`config.mk`:
```
export PLATFORM = asap7
export DESIGN_NAME = z2_bus_master_flat
export DESIGN_NICKNAME = d
export VERILOG_FILES = /design/src/rtl/z2_master_pkg.sv /design/src/rtl/z2_bus_master_if.sv /design/src/rtl/z2_sync.sv /design/src/rtl/z2_bus_master.sv /design/src/flat_wrapper.sv
export SDC_FILE = /design/constraint.sdc
export NUM_CORES = 1
export LEC_CHECK = 0
export ABC_AREA = 1
export BUFFER_PORTS_ARGS = -buffer_cell BUFx2_ASAP7_75t_R
export CORE_MARGIN = 1.2
export CORE_UTILIZATION = 55
export CORNER = BC
export DETAILED_ROUTE_END_ITERATION = 6
export PLACE_DENSITY = 0.94
export SLEW_MARGIN = 20
export SYNTH_ARGS = -nofsm -noshare
export SYNTH_HDL_FRONTEND = slang
export SYNTH_HIERARCHICAL = 1
export SYNTH_MINIMUM_KEEP_SIZE = 0
export SYNTH_SLANG_ARGS = --single-unit
```
`constraint.sdc`:
```
# times in ps, capacitances in fF
create_clock -name MEMCLK -period 200 [get_ports MEMCLK]
set_input_delay 20 -clock MEMCLK [delete_from_list [all_inputs] [get_ports MEMCLK]]
set_output_delay 20 -clock MEMCLK [all_outputs]
set_load 10 [all_outputs]
```
`src/rtl/z2_master_pkg.sv`:
```
// Shared types and constants for the Zorro II bus master.
package z2_master_pkg;

  localparam int unsigned ADDR_W             = 23;
  localparam int unsigned DATA_W             = 16;
  localparam int unsigned SYNC_W             = 4;
  localparam int unsigned TIMEOUT_CYCLES_DEF = 255;

  typedef enum logic [2:0] {
    IDLE,
    ARB,
    OWN,
    ADDR,
    STROBE,
    WAIT,
    TERM,
    RELEASE
  } z2_state_e;

  // Request fields captured at acceptance
  typedef struct packed {
    logic              we;
    logic              hold;
    logic [ADDR_W:1]   addr;
    logic [DATA_W-1:0] wdata;
    logic [1:0]        be;
  } z2_req_t;

endpackage

```
`src/rtl/z2_bus_master_if.sv`:
```
// Local request port plus Zorro II bus pins of the bus master.
interface z2_bus_master_if;
  import z2_master_pkg::*;

  logic              req;
  logic              req_we;
  logic              req_hold;
  logic [ADDR_W:1]   req_addr;
  logic [DATA_W-1:0] req_wdata;
  logic [1:0]        req_be;
  logic              ack;
  logic              err;
  logic [DATA_W-1:0] rdata;

  logic [ADDR_W:1]   ADDR_OUT;
  logic [DATA_W-1:0] DBUS_OUT;
  logic [DATA_W-1:0] DBUS_IN;
  logic              ADDR_OE;
  logic              DBUS_OE;
  logic              CTRL_OE;
  logic              AS_n_OUT;
  logic              UDS_n_OUT;
  logic              LDS_n_OUT;
  logic              RW_OUT;
  logic              DTACK_n;
  logic              BERR_n;
  logic              BG_n;
  logic              AS_n_IN;
  logic              BR_n;
  logic              BGACK_OE;

  modport master (
    input  req, req_we, req_hold, req_addr, req_wdata, req_be,
    output ack, err, rdata,
    output ADDR_OUT, DBUS_OUT, ADDR_OE, DBUS_OE, CTRL_OE,
    output AS_n_OUT, UDS_n_OUT, LDS_n_OUT, RW_OUT, BR_n, BGACK_OE,
    input  DBUS_IN, DTACK_n, BERR_n, BG_n, AS_n_IN
  );

  modport slave (
    output req, req_we, req_hold, req_addr, req_wdata, req_be,
    input  ack, err, rdata,
    input  ADDR_OUT, DBUS_OUT, ADDR_OE, DBUS_OE, CTRL_OE,
    input  AS_n_OUT, UDS_n_OUT, LDS_n_OUT, RW_OUT, BR_n, BGACK_OE,
    output DBUS_IN, DTACK_n, BERR_n, BG_n, AS_n_IN
  );

endinterface

```
`src/rtl/z2_sync.sv`:
```
// Two-flop synchronizer for asynchronous bus inputs.
module z2_sync #(
  parameter int unsigned       WIDTH   = 1,
  parameter logic [WIDTH-1:0]  RST_VAL = '0
) (
  input  logic             i_clk,
  input  logic             i_rst,
  input  logic [WIDTH-1:0] i_d,
  output logic [WIDTH-1:0] o_q
);

  logic [WIDTH-1:0] r_meta;
  logic [WIDTH-1:0] r_sync;

  always_ff @(posedge i_clk) begin
    if (i_rst) begin
      r_meta <= RST_VAL;
      r_sync <= RST_VAL;
    end else begin
      r_meta <= i_d;
      r_sync <= r_meta;
    end
  end

  assign o_q = r_sync;

endmodule

```
`src/rtl/z2_bus_master.sv`:
```
// Zorro II bus master: arbitrates for the bus and runs one 16-bit transfer per request.
// Define Z2_MASTER_TIMEOUT_EN to add a WAIT-state timeout that terminates with err.
module z2_bus_master
  import z2_master_pkg::*;
#(
  parameter int unsigned TIMEOUT_CYCLES = TIMEOUT_CYCLES_DEF
) (
  input  logic            MEMCLK,
  input  logic            RESET,
  z2_bus_master_if.master bus
);

  logic [SYNC_W-1:0] w_sync;
  logic              w_dtack_n;
  logic              w_berr_n;
  logic              w_bg_n;
  logic              w_as_n;
  z2_req_t           w_req_in;
  logic              w_term;
  logic              w_term_err;

  z2_state_e         r_state;
  z2_req_t           r_req;
  logic              r_pend;
  logic              r_br_n;
  logic              r_bgack_oe;
  logic              r_addr_oe;
  logic              r_dbus_oe;
  logic              r_ctrl_oe;
  logic              r_as_n;
  logic              r_uds_n;
  logic              r_lds_n;
  logic              r_rw;
  logic [ADDR_W:1]   r_addr_out;
  logic [DATA_W-1:0] r_dbus_out;
  logic              r_ack;
  logic              r_err;
  logic [DATA_W-1:0] r_rdata;

  z2_sync #(
    .WIDTH   (SYNC_W),
    .RST_VAL ({SYNC_W{1'b1}})
  ) u_sync (
    .i_clk (MEMCLK),
    .i_rst (RESET),
    .i_d   ({bus.DTACK_n, bus.BERR_n, bus.BG_n, bus.AS_n_IN}),
    .o_q   (w_sync)
  );

  assign w_dtack_n = w_sync[3];
  assign w_berr_n  = w_sync[2];
  assign w_bg_n    = w_sync[1];
  assign w_as_n    = w_sync[0];
  assign w_req_in  = {bus.req_we, bus.req_hold, bus.req_addr, bus.req_wdata, bus.req_be};

`ifdef Z2_MASTER_TIMEOUT_EN
  logic [7:0] r_wcnt;
`else
  logic [7:0] w_unused_timeout;
  assign w_unused_timeout = 8'(TIMEOUT_CYCLES);
`endif

  // WAIT termination; BERR has priority over DTACK
  always_comb begin
    w_term     = 1'b0;
    w_term_err = 1'b0;
    if (r_state == WAIT) begin
      if (!w_berr_n) begin
        w_term     = 1'b1;
        w_term_err = 1'b1;
      end else if (!w_dtack_n) begin
        w_term     = 1'b1;
`ifdef Z2_MASTER_TIMEOUT_EN
      end else if (r_wcnt == 8'(TIMEOUT_CYCLES - 1)) begin
        w_term     = 1'b1;
        w_term_err = 1'b1;
`endif
      end
    end
  end

  always_ff @(posedge MEMCLK) begin
    if (RESET) begin
      r_state    <= IDLE;
      r_req      <= '0;
      r_pend     <= 1'b0;
      r_br_n     <= 1'b1;
      r_bgack_oe <= 1'b0;
      r_addr_oe  <= 1'b0;
      r_dbus_oe  <= 1'b0;
      r_ctrl_oe  <= 1'b0;
      r_as_n     <= 1'b1;
      r_uds_n    <= 1'b1;
      r_lds_n    <= 1'b1;
      r_rw       <= 1'b1;
      r_addr_out <= '0;
      r_dbus_out <= '0;
      r_ack      <= 1'b0;
      r_err      <= 1'b0;
      r_rdata    <= '0;
`ifdef Z2_MASTER_TIMEOUT_EN
      r_wcnt     <= '0;
`endif
    end else begin
      r_ack <= 1'b0;
      r_err <= 1'b0;
      case (r_state)
        IDLE: begin
          if (bus.req) begin
            r_req <= w_req_in;
            if (bus.req_be == 2'b00) begin
              r_ack <= 1'b1;
              r_err <= 1'b1;
            end else begin
              r_pend  <= 1'b1;
              r_br_n  <= 1'b0;
              r_state <= ARB;
            end
          end
        end
        ARB: begin
          if (!w_bg_n && w_as_n && w_dtack_n) begin
            r_bgack_oe <= 1'b1;
            r_br_n     <= 1'b1;
            r_state    <= OWN;
          end
        end
        // Bus owned: start a pending transfer, pick up a new one, or let go
        OWN: begin
          if (r_pend) begin
            r_pend <= 1'b0;
            if (r_req.be == 2'b00) begin
              r_ack <= 1'b1;
              r_err <= 1'b1;
              if (!r_req.hold) r_state <= RELEASE;
            end else begin
              r_addr_oe  <= 1'b1;
              r_ctrl_oe  <= 1'b1;
              r_addr_out <= r_req.addr;
              r_rw       <= ~r_req.we;
              r_as_n     <= 1'b1;
              r_uds_n    <= 1'b1;
              r_lds_n    <= 1'b1;
              r_dbus_oe  <= r_req.we;
              r_dbus_out <= r_req.wdata;
              r_state    <= ADDR;
            end
          end else if (bus.req) begin
            r_req  <= w_req_in;
            r_pend <= 1'b1;
          end else begin
            r_state <= RELEASE;
          end
        end
        ADDR: begin
          r_as_n <= 1'b0;
          if (!r_req.we) {r_uds_n, r_lds_n} <= ~r_req.be;
          r_state <= STROBE;
        end
        STROBE: begin
          if (r_req.we) {r_uds_n, r_lds_n} <= ~r_req.be;
`ifdef Z2_MASTER_TIMEOUT_EN
          r_wcnt <= '0;
`endif
          r_state <= WAIT;
        end
        WAIT: begin
          if (w_term) begin
            r_as_n    <= 1'b1;
            r_uds_n   <= 1'b1;
            r_lds_n   <= 1'b1;
            r_dbus_oe <= 1'b0;
            r_ack     <= 1'b1;
            r_err     <= w_term_err;
            if (!w_term_err && !r_req.we) r_rdata <= bus.DBUS_IN;
            r_state   <= TERM;
          end
`ifdef Z2_MASTER_TIMEOUT_EN
          else begin
            r_wcnt <= r_wcnt + 8'd1;
          end
`endif
        end
        TERM: begin
          if (w_dtack_n && w_berr_n) r_state <= r_req.hold ? OWN : RELEASE;
        end
        RELEASE: begin
          r_addr_oe  <= 1'b0;
          r_ctrl_oe  <= 1'b0;
          r_bgack_oe <= 1'b0;
          r_dbus_oe  <= 1'b0;
          r_as_n     <= 1'b1;
          r_uds_n    <= 1'b1;
          r_lds_n    <= 1'b1;
          r_state    <= IDLE;
        end
        default: r_state <= IDLE;
      endcase
    end
  end

  assign bus.ack       = r_ack;
  assign bus.err       = r_err;
  assign bus.rdata     = r_rdata;
  assign bus.ADDR_OUT  = r_addr_out;
  assign bus.DBUS_OUT  = r_dbus_out;
  assign bus.ADDR_OE   = r_addr_oe;
  assign bus.DBUS_OE   = r_dbus_oe;
  assign bus.CTRL_OE   = r_ctrl_oe;
  assign bus.AS_n_OUT  = r_as_n;
  assign bus.UDS_n_OUT = r_uds_n;
  assign bus.LDS_n_OUT = r_lds_n;
  assign bus.RW_OUT    = r_rw;
  assign bus.BR_n      = r_br_n;
  assign bus.BGACK_OE  = r_bgack_oe;

endmodule
```
`src/flat_wrapper.sv`:
```
// flat-port wrapper written by rule: the top's interface ports become plain ports
module z2_bus_master_flat import z2_master_pkg::*;
#(
  parameter int unsigned TIMEOUT_CYCLES = TIMEOUT_CYCLES_DEF
)
  (MEMCLK, RESET, bus_req, bus_req_we, bus_req_hold, bus_req_addr, bus_req_wdata, bus_req_be, bus_ack, bus_err, bus_rdata, bus_ADDR_OUT, bus_DBUS_OUT, bus_ADDR_OE, bus_DBUS_OE, bus_CTRL_OE, bus_AS_n_OUT, bus_UDS_n_OUT, bus_LDS_n_OUT, bus_RW_OUT, bus_BR_n, bus_BGACK_OE, bus_DBUS_IN, bus_DTACK_n, bus_BERR_n, bus_BG_n, bus_AS_n_IN);
  z2_bus_master_if bus_i ();
  input  logic MEMCLK;
  input  logic RESET;
  input wire logic [$bits(bus_i.req)-1:0] bus_req;
  input wire logic [$bits(bus_i.req_we)-1:0] bus_req_we;
  input wire logic [$bits(bus_i.req_hold)-1:0] bus_req_hold;
  input wire logic [$bits(bus_i.req_addr)-1:0] bus_req_addr;
  input wire logic [$bits(bus_i.req_wdata)-1:0] bus_req_wdata;
  input wire logic [$bits(bus_i.req_be)-1:0] bus_req_be;
  output wire logic [$bits(bus_i.ack)-1:0] bus_ack;
  output wire logic [$bits(bus_i.err)-1:0] bus_err;
  output wire logic [$bits(bus_i.rdata)-1:0] bus_rdata;
  output wire logic [$bits(bus_i.ADDR_OUT)-1:0] bus_ADDR_OUT;
  output wire logic [$bits(bus_i.DBUS_OUT)-1:0] bus_DBUS_OUT;
  output wire logic [$bits(bus_i.ADDR_OE)-1:0] bus_ADDR_OE;
  output wire logic [$bits(bus_i.DBUS_OE)-1:0] bus_DBUS_OE;
  output wire logic [$bits(bus_i.CTRL_OE)-1:0] bus_CTRL_OE;
  output wire logic [$bits(bus_i.AS_n_OUT)-1:0] bus_AS_n_OUT;
  output wire logic [$bits(bus_i.UDS_n_OUT)-1:0] bus_UDS_n_OUT;
  output wire logic [$bits(bus_i.LDS_n_OUT)-1:0] bus_LDS_n_OUT;
  output wire logic [$bits(bus_i.RW_OUT)-1:0] bus_RW_OUT;
  output wire logic [$bits(bus_i.BR_n)-1:0] bus_BR_n;
  output wire logic [$bits(bus_i.BGACK_OE)-1:0] bus_BGACK_OE;
  input wire logic [$bits(bus_i.DBUS_IN)-1:0] bus_DBUS_IN;
  input wire logic [$bits(bus_i.DTACK_n)-1:0] bus_DTACK_n;
  input wire logic [$bits(bus_i.BERR_n)-1:0] bus_BERR_n;
  input wire logic [$bits(bus_i.BG_n)-1:0] bus_BG_n;
  input wire logic [$bits(bus_i.AS_n_IN)-1:0] bus_AS_n_IN;
  assign bus_i.req = bus_req;
  assign bus_i.req_we = bus_req_we;
  assign bus_i.req_hold = bus_req_hold;
  assign bus_i.req_addr = bus_req_addr;
  assign bus_i.req_wdata = bus_req_wdata;
  assign bus_i.req_be = bus_req_be;
  assign bus_ack = bus_i.ack;
  assign bus_err = bus_i.err;
  assign bus_rdata = bus_i.rdata;
  assign bus_ADDR_OUT = bus_i.ADDR_OUT;
  assign bus_DBUS_OUT = bus_i.DBUS_OUT;
  assign bus_ADDR_OE = bus_i.ADDR_OE;
  assign bus_DBUS_OE = bus_i.DBUS_OE;
  assign bus_CTRL_OE = bus_i.CTRL_OE;
  assign bus_AS_n_OUT = bus_i.AS_n_OUT;
  assign bus_UDS_n_OUT = bus_i.UDS_n_OUT;
  assign bus_LDS_n_OUT = bus_i.LDS_n_OUT;
  assign bus_RW_OUT = bus_i.RW_OUT;
  assign bus_BR_n = bus_i.BR_n;
  assign bus_BGACK_OE = bus_i.BGACK_OE;
  assign bus_i.DBUS_IN = bus_DBUS_IN;
  assign bus_i.DTACK_n = bus_DTACK_n;
  assign bus_i.BERR_n = bus_BERR_n;
  assign bus_i.BG_n = bus_BG_n;
  assign bus_i.AS_n_IN = bus_AS_n_IN;
  z2_bus_master #(.TIMEOUT_CYCLES(TIMEOUT_CYCLES)) u_core (.MEMCLK(MEMCLK), .RESET(RESET), .bus(bus_i));
endmodule
```
==> summary by stage, run 1 <==
Route
The average wire per standard cell is 1.90 µm. The count of vias placed by the detailed router is a little under 6000. The detail route stage leaves a number of antenna-violating nets equal to 0. The total wire length after detailed routing is 1770 µm. The first TritonRoute pass finished after 4 iterations. The mean number of vias per cell is 6.37. For this run, design rule violations remaining after detail routing come to 0. In this run, the number of DRC markers left after iteration 0 of detailed routing was 104.

Global routing
The number of global-route vias before repair is 5693. The overall routing resource usage is 11.0%. The wire length of the first global-routing pass is 2770 µm. The global-route congestion overflow total is 0.

Entering global routing, the biggest net connects between 60 and 70 pins.

Layout
The filler cells instantiated in the layout total 485. The finished layout cell area is 103 µm². The net count of the finished layout is 903. The finished layout holds about 930 standard cells, fillers aside.

The relative area change from synthesis to final layout is 38.7%. Of the cells placed in the final design, the portion with a size suffix greater than 1 is 49.6%. The antenna diode count is 0.

Timing
The final count of hold timing violations is 0. Across all hold checks on the routed design, the worst slack comes to 2.85 ps. The final worst clock skew is between 5 and 6 ps. The total of endpoints with negative setup slack in the final report is 0. In this run the tightest slew margin relative to its limit is 65.2%. For the final routed database, the setup TNS stands at 0 ps. Setup repair after global routing left no endpoint under its margin. Derived from the worst setup path, the maximum achievable clock frequency is 5030 MHz. The fraction of the cycle the final worst path needs is 99.3%. The clock period could shrink to 199 ps.

The worst-margin pin slew is roughly 110 ps. The number of pins with negative max-slew slack in the final report is 0.

Logic synthesis
The commonest cells after synthesis are DFFHQNx1_ASAP7_75t_R, INVx1_ASAP7_75t_R, NAND2x1_ASAP7_75t_R. The largest area contributor in the netlist is DFFHQNx1_ASAP7_75t_R. The post-synthesis async set-or-reset flop share is 0%. Averaged over all synthesized cells, the footprint is 0.135 µm². Sequential cells were found to cover between 40% and 50% of the synthesized design area.

After synthesis, the cell types taking the most area are DFFHQNx1_ASAP7_75t_R, AOI21x1_ASAP7_75t_R, NAND2x1_ASAP7_75t_R. In the synthesized netlist the dominant register cell turns out to be DFFHQNx1_ASAP7_75t_R. Synthesis produced 550 cells. Yosys instantiated no cell more often than DFFHQNx1_ASAP7_75t_R.

The cell area that synthesis handed to floorplanning was 74.3 µm². The count of distinct cell types in the synthesized netlist is 29. The share of synthesized area in the top cell type comes to a little under half. The xor-xnor portion of the synthesized cell area is 0.216%. In this run, synthesis produced a sequential element count of 120. When the netlist entered floorplanning its net count stood at 616. Summing the areas of all and, or, nand and nor instances in the mapped netlist gives 16.9% of the synthesized area. The yosys synthesis warning count is 34. Summing the areas of all fa, ha and maj instances in the mapped netlist gives 0% of the synthesized area. The compound-cell area share of the yosys netlist is 25.6%.

The dominant combinational cell family by area after synthesis is compound AO/OA/AOI/OAI gates.

Floorplan
The top-level I/O count is 132. The floorplan has 42 rows. The total core area is about 130 µm².

The starting utilization of the core area is 56.7%. The die covers just under 200 µm². The die is 14.0 µm tall. The floorplan step set the die width to 14.0 µm.

CTS
The H-tree was split into 4 levels. The maximum number of buffers from clock root to sink is 2. At the later pin of the worst-skew pair, clock insertion delay measures about 62 ps. The clock net sink count is 120.

The TritonCTS clock tree is built. The clock root buffer master is BUFx4_ASAP7_75t_R. Clock-pin slew was measured on the worst setup and hold paths at 11 ps. The total CTS buffers is 17.

Place
The number of cells after detailed placement is 749. The cell area reported after detailed placement is 85.3 µm². The half-perimeter wire length after placement is about 1100 µm. Routability-driven placement finished with a final weighted congestion of 0.550. Buffers placed on the I/O ports in this run total 131.

Hold path
The end point of the worst hold path is u_core/r_req[5]. The worst hold path begins at bus_req_wdata[3]. Counting instances, the worst hold path has a depth of 4.

The type of the tightest min-delay check is primary input to flip-flop.

Critical path
At the worst endpoint, the required time is 250 ps. In this run the critical register-to-register path is captured at u_core/r_req[19]. The worst path arrival time is 249 ps. Measured in cells, the most critical reg-to-reg path has a length of 7.

The setup check on the worst reg-to-reg path leaves a slack of 1 ps. The highest fanout seen on the critical path is 26. The largest individual stage delay along the critical path comes from the cell DFFHQNx2_ASAP7_75t_R. The signal on the critical path passes through BUFx6f > NAND2x2 > NOR2x1 > OAI21x1 > BUFx24 > NAND2x1 > OA211x2. Together, buffers and inverters on the worst path number 2. The worst setup path is captured at a flip-flop.

The largest single stage delay on the critical path is 49 ps. The launch point of the worst reg-to-reg path is u_core/r_state[0]. The critical path is of the flip-flop to flip-flop type. Grouping stages by cell kind, the critical path spends the most delay in flip-flops. The worst setup path is launched from a flip-flop.

Flow run
The max-capacitance violation count is 0.

Power and ir drop
The completed layout was analyzed and its total power is 3.71 mW. The maximum vdd drop is 16.0 mV. The leakage power summed over all cells is between 60 and 70 nW. The power density over cell area is 36000 mW/mm².

Run status
The run finished with clean final reports.
-- final cells by class --
class	count	area (µm²)	area share (%)
Multi-Input combinational cell	303	31.8	30.9
Clock buffer	31	6.14	5.95
Tap cell	84	2.45	2.38
Timing Repair Buffer	305	23.5	22.8
Sequential cell	120	35.0	34.0
Inverter	90	4.07	3.95
Clock inverter	1	0.0729	0.0707
-- through the flow --
step	utilization [%]	worst slack, ps
2_1_floorplan	-	14.0
3_3_place_gp	65.1	4.51
3_5_place_dp	65.1	2.58
4_1_cts	78.0	5.22
5_1_grt	78.7	0.362
6_report	78.7	1.31
-- cell usage in the layout (no fill, tap or decap) --
cell	Yosys	routed
INVx3_ASAP7_75t_R	0	1
OR4x1_ASAP7_75t_R	1	1
DFFHQNx1_ASAP7_75t_R	120	119
BUFx24_ASAP7_75t_R	0	4
BUFx10_ASAP7_75t_R	0	16
BUFx6f_ASAP7_75t_R	6	5
INVx2_ASAP7_75t_R	1	1
OR2x2_ASAP7_75t_R	1	1
OAI21x1_ASAP7_75t_R	8	8
NOR2x2_ASAP7_75t_R	1	1
NOR2x1_ASAP7_75t_R	20	20
NAND3x2_ASAP7_75t_R	1	1
OR3x1_ASAP7_75t_R	1	1
BUFx4f_ASAP7_75t_R	4	5
NAND2x2_ASAP7_75t_R	3	4
BUFx12_ASAP7_75t_R	0	3
OA21x2_ASAP7_75t_R	19	19
XOR2x2_ASAP7_75t_R	1	1
AO21x1_ASAP7_75t_R	46	46
OA211x2_ASAP7_75t_R	45	45
AND2x2_ASAP7_75t_R	7	7
OR5x1_ASAP7_75t_R	1	1
NOR3x1_ASAP7_75t_R	4	4
BUFx16f_ASAP7_75t_R	0	1
INVx5_ASAP7_75t_R	2	2
DFFHQNx2_ASAP7_75t_R	0	1
OR4x2_ASAP7_75t_R	1	1
BUFx4_ASAP7_75t_R	0	1
BUFx3_ASAP7_75t_R	12	18
BUFx2_ASAP7_75t_R	15	283
NOR3x2_ASAP7_75t_R	1	1
NAND3x1_ASAP7_75t_R	9	9
NAND2x1_ASAP7_75t_R	71	70
INVx1_ASAP7_75t_R	87	87
AOI21x1_ASAP7_75t_R	59	59
AND3x1_ASAP7_75t_R	3	3
-- cell families after synthesis --
family                    count (synthesis)
AOI/OAI and AO/OA                       177
DFF                                     120
xor gates and xnor gates                  1
buffers and inverters                   127
and+or+nand+nor                         125
-- power by group --
part | leakage, nW | internal, mW | switching (mW) | total (mW)
Sequential | 19.3 | 1.17 | 0.112 | 1.28
Clock | 5.83 | 0.846 | 0.375 | 1.22
Combinational | 39.9 | 0.518 | 0.691 | 1.21
Total | 65.0 | 2.53 | 1.18 | 3.71
-- tightest hold or removal path, stage by stage --
cell                 delay, ps
BUFx2_ASAP7_75t_R           10
BUFx2_ASAP7_75t_R           12
BUFx2_ASAP7_75t_R           12
OA211x2_ASAP7_75t_R         21
-- worst max-delay path by stage --
stage | startpoint | to | slack (ps) | depth (start not counted)
final | u_core/r_state[0] | u_core/r_req[19] | 1 | 7
after global routing | u_core/r_state[2] | u_core/bus.ADDR_OUT[19] | 0.4 | 7
after CTS | u_core/r_state[2] | u_core/bus.ADDR_OUT[11] | 5 | 7
after detailed placement | u_core/r_state[0] | u_core/bus.rdata[13] | 3 | 7
after global placement | u_core/r_state[0] | u_core/bus.rdata[13] | 5 | 7
after floorplan | u_core/r_state[0] | u_core/r_req[34] | 14 | 7
-- flip-flops by register name (all words and copies together), names as in the netlist, 3 cells and up --
name and cells:
u_core/bus.ADDR_OUT 23, u_core/bus.DBUS_OUT 16, u_core/bus.rdata 16, u_core/r_req 43
u_core/r_state 3, u_core/u_sync/o_q 4, u_core/u_sync/r_meta 4
-- per-layer routing --
metal | vias to the layer above | wire length, µm | GRT usage (%)
M1 | 2354 | - | -
M2 | 3099 | 589 | 22.1
M3 | 421 | 915 | 23.5
M4 | 80 | 202 | 4.47
M5 | 0 | 66 | 3.49
M6 | 0 | 0 | 0
M7 | - | 0 | 0
-- repair_timing --
item	in CTS	in global routing
endpoints found under the setup margin	0	38
setup buffers	0	4
resized for setup	0	3
hold endpoints to repair	68	1
hold buffers	147	1
No activity file was read; power rests on OpenSTA's default activity.
==> run 2, diff against run 1 <==
==> constraint.sdc (replaced) <==
# times in ps, capacitances in fF
create_clock -name MEMCLK -period 210 [get_ports MEMCLK]
set_input_delay 21 -clock MEMCLK [delete_from_list [all_inputs] [get_ports MEMCLK]]
set_output_delay 21 -clock MEMCLK [all_outputs]
set_load 10 [all_outputs]
==> run 2 against run 1 <==
- non-clock buffer count shrank 5
- register-to-register slack is essentially flat
- critical path type unchanged
- sequential share of layout area grew 0.24 points
- wire length shrank 6.3%
- utilization shrank 0.55 points
- fmax shrank 4.3%
- first-iteration DRC count shrank 3.8%
- power shrank 5.1%
- die area is the same
- worst setup slack gained 1.2 ps
- clock power is essentially flat
- hold slack lost 0.90 ps
==> summary by stage, run 2 (synthesis results as in run 1) <==
Timing
Setup repair after global routing left no endpoint under its margin. The relative slew slack is a little over half. Clock skew on the completed layout was measured at 7.03 ps. The achievable clock frequency is 4820 MHz.

Setup violations remaining at the end of the flow were counted as 0. The number of pins with negative max-slew slack in the final report is 0. The shortest clock period the worst path allows after layout is between 200 and 250 ps. The worst-margin pin slew is approximately 150 ps. Setup total negative slack on the finished layout was measured at 0 ps. The fraction of the cycle the final worst path needs is 98.8%. The final count of hold timing violations is 0.

Layout
The number of filler cells placed in the layout is 514. The relative area change from synthesis to final layout is 37.7%. The share of cells above drive strength 1 is 49.2%. The antenna diode count is 0. The register with the most flip-flops in the layout has 43 of them. The net count of the finished layout is 898. The finished layout cell area is 102 µm². Across the whole layout, storage elements account for 35.0 µm². More flip-flops sit in one register than any other, and that register is u_core/r_req.

The library cell used most frequently in the layout, excluding fill and tap cells, is BUFx2_ASAP7_75t_R. In the layout the commonest cells are BUFx2_ASAP7_75t_R, DFFHQNx1_ASAP7_75t_R, INVx1_ASAP7_75t_R. For this run, the number of standard cells in the final layout without fillers is 928. The area used by multi-input combinational logic is 31.8 µm².

Global routing
The total overflow left after global routing is 0. The pin count of the biggest net entering global routing is 61. The wire length of the first global-routing pass is 2710 µm. The overall routing resource usage is 10.7%.

The number of global-route vias before repair is about 5700.

Power and ir drop
The share of total power dissipated in sequential elements is 34.7%. The power density over cell area is 34400 mW/mm². The design internal power is 2.42 mW. Summed over all cells, the static leakage comes to 64.2 nW. The power share of the combinational group is 30.7%. The design draws 3.52 mW. The maximum vdd drop is around 13 mV. In this run, the clock network consumes 34.6% of the power.

The switching power total is between 1 and 1.5 mW. In this run switching power makes up a little under a third of total power.

CTS
The clock net in this run drives a total of 120 sinks. Clock-pin slew was measured on the worst setup and hold paths at 12 ps. The total CTS buffers is 17. CTS built an H-tree with a depth of 4.

The clock root buffer master is BUFx4_ASAP7_75t_R. The latest clock arrival within the worst-skew pair is around 63 ps. The clock passes through at most 2 buffers. The TritonCTS clock tree is built.

Floorplan
The total core area is between 100 and 150 µm². The vertical die dimension is about 14 µm. The top-level I/O count is 132.

The die area is approximately 200 µm². Row generation in the floorplan step produced 42 rows. From left edge to right edge, the die measures 14.0 µm. The starting utilization of the core area is 56.7%.

Critical path
Tracing the worst setup path back leads to its startpoint at u_core/r_state[0]. The worst setup path is of the flip-flop to flip-flop kind. At the worst endpoint, the required time is roughly 260 ps.

The highest fanout seen on the critical path is 47. Data on the critical path arrives at its endpoint at 261 ps. The launch point of the worst reg-to-reg path is u_core/r_state[0].

The worst setup path is launched from a flip-flop. The worst setup path is captured at a flip-flop.

Hold path
In this run the most critical hold path is launched from bus_req_addr[22]. The min-delay analysis places its worst path in the category primary input to flip-flop.

Place
Input and output buffers added on the ports amount to between 100 and 150. The final RePlAce weighted congestion is 0.544. After detailed placement, the design holds a cell count of 747. The half-perimeter wire length after placement is 1040 µm. The cell area reported after detailed placement is roughly 85 µm².

Route
The total wire length after detailed routing is 1660 µm. The count of antenna-violating nets left after detailed routing is 0. The initial DRC count is 100. The count of vias placed by the detailed router is 5806.

In the routed layout, each cell is associated on average with a via count of roughly 6.3. For this run, design rule violations remaining after detail routing come to 0. After detailed routing, the average wire length per cell comes to 1.79 µm.

The number of optimization iterations in the first detailed-route pass is 4.

Run status
The flow ran to the end, and the final reports show no timing, DRC or antenna violations.

Flow run
The tool flagged a number of max-cap violations equal to 0.
run 2: cell count changes in the layout (fill, tap and decap cells not counted):
| cell | change |
|---|---|
| BUFx3_ASAP7_75t_R | -5 |
| BUFx6f_ASAP7_75t_R | +2 |
| BUFx16f_ASAP7_75t_R | -1 |
| BUFx4f_ASAP7_75t_R | -1 |
| INVx3_ASAP7_75t_R | -1 |
| NAND2x1_ASAP7_75t_R | +1 |
| NAND2x2_ASAP7_75t_R | -1 |
run 2: repair_timing:
action                                  in CTS  in global routing
resized for setup                            0                  1
endpoints found under the setup margin       0                 26
hold endpoints to repair                    66                  1
hold buffers                               147                  1
setup buffers                                0                  1
run 2: cell type report:
| cell class | instances | area share (%) |
|---|---|---|
| sequential | 120 | 34.2 |
| timing repair buffer | 300 | 22.0 |
| tap | 84 | 2.39 |
| inverter | 90 | 3.97 |
| clock buffer | 31 | 6.35 |
| multi-input combinational | 303 | 31.0 |
run 2: worst paths after layout:
check | cells after the start | slack, ps | endpoint
worst min-delay path | 4 | 2 | u_core/r_req[40]
worst max register to register | 7 | 2 | u_core/r_req[7]
worst min register to register | 1 | 31 | u_core/u_sync/o_q[2]
worst max-delay path | 7 | 2 | u_core/r_req[7]
run 2: worst max-delay path, cell delays in order (launching register included):
cell and delay, ps:
DFFHQNx2_ASAP7_75t_R 56, BUFx3_ASAP7_75t_R 20, NAND2x2_ASAP7_75t_R 10, NOR2x1_ASAP7_75t_R 11, OAI21x1_ASAP7_75t_R 15, BUFx6f_ASAP7_75t_R 26
NAND2x1_ASAP7_75t_R 18, OA211x2_ASAP7_75t_R 22
run 2: metrics by stage:
stage | utilization [%] | setup slack (ps) | hold slack [ps]
floorplan | - | 24.0 | 20.1
global placement | 64.8 | 7.22 | 30.5
detailed placement | 64.8 | 2.73 | 30.6
CTS | 77.9 | 3.03 | 2.13
global route | 78.1 | 0.345 | 0.0620
finish | 78.1 | 2.48 | 1.94
run 2: routing by layer:
layer / wire (µm) / part of all wire [%] / track usage [%] / up-vias
M6: 0 / 0 / 0 / 0
M3: 838 / 50 / 21.8 / 355
M1: - / - / - / 2343
M2: 587 / 35 / 22.3 / 3037
M4: 171 / 10 / 4.49 / 71
M5: 66 / 4.0 / 3.60 / 0
M7: 0 / 0 / 0 / -
run 2: power groups by stage:
stage | clock [mW] | sequential [mW] | combinational [mW]
final | 1.22 | 1.22 | 1.08
after global routing | 1.25 | 1.23 | 1.12
after CTS | 1.22 | 1.22 | 1.07
after detailed placement | 0 | 1.24 | 1.01
after global placement | 0 | 1.24 | 0.991
after floorplan | 0 | 1.23 | 0.905
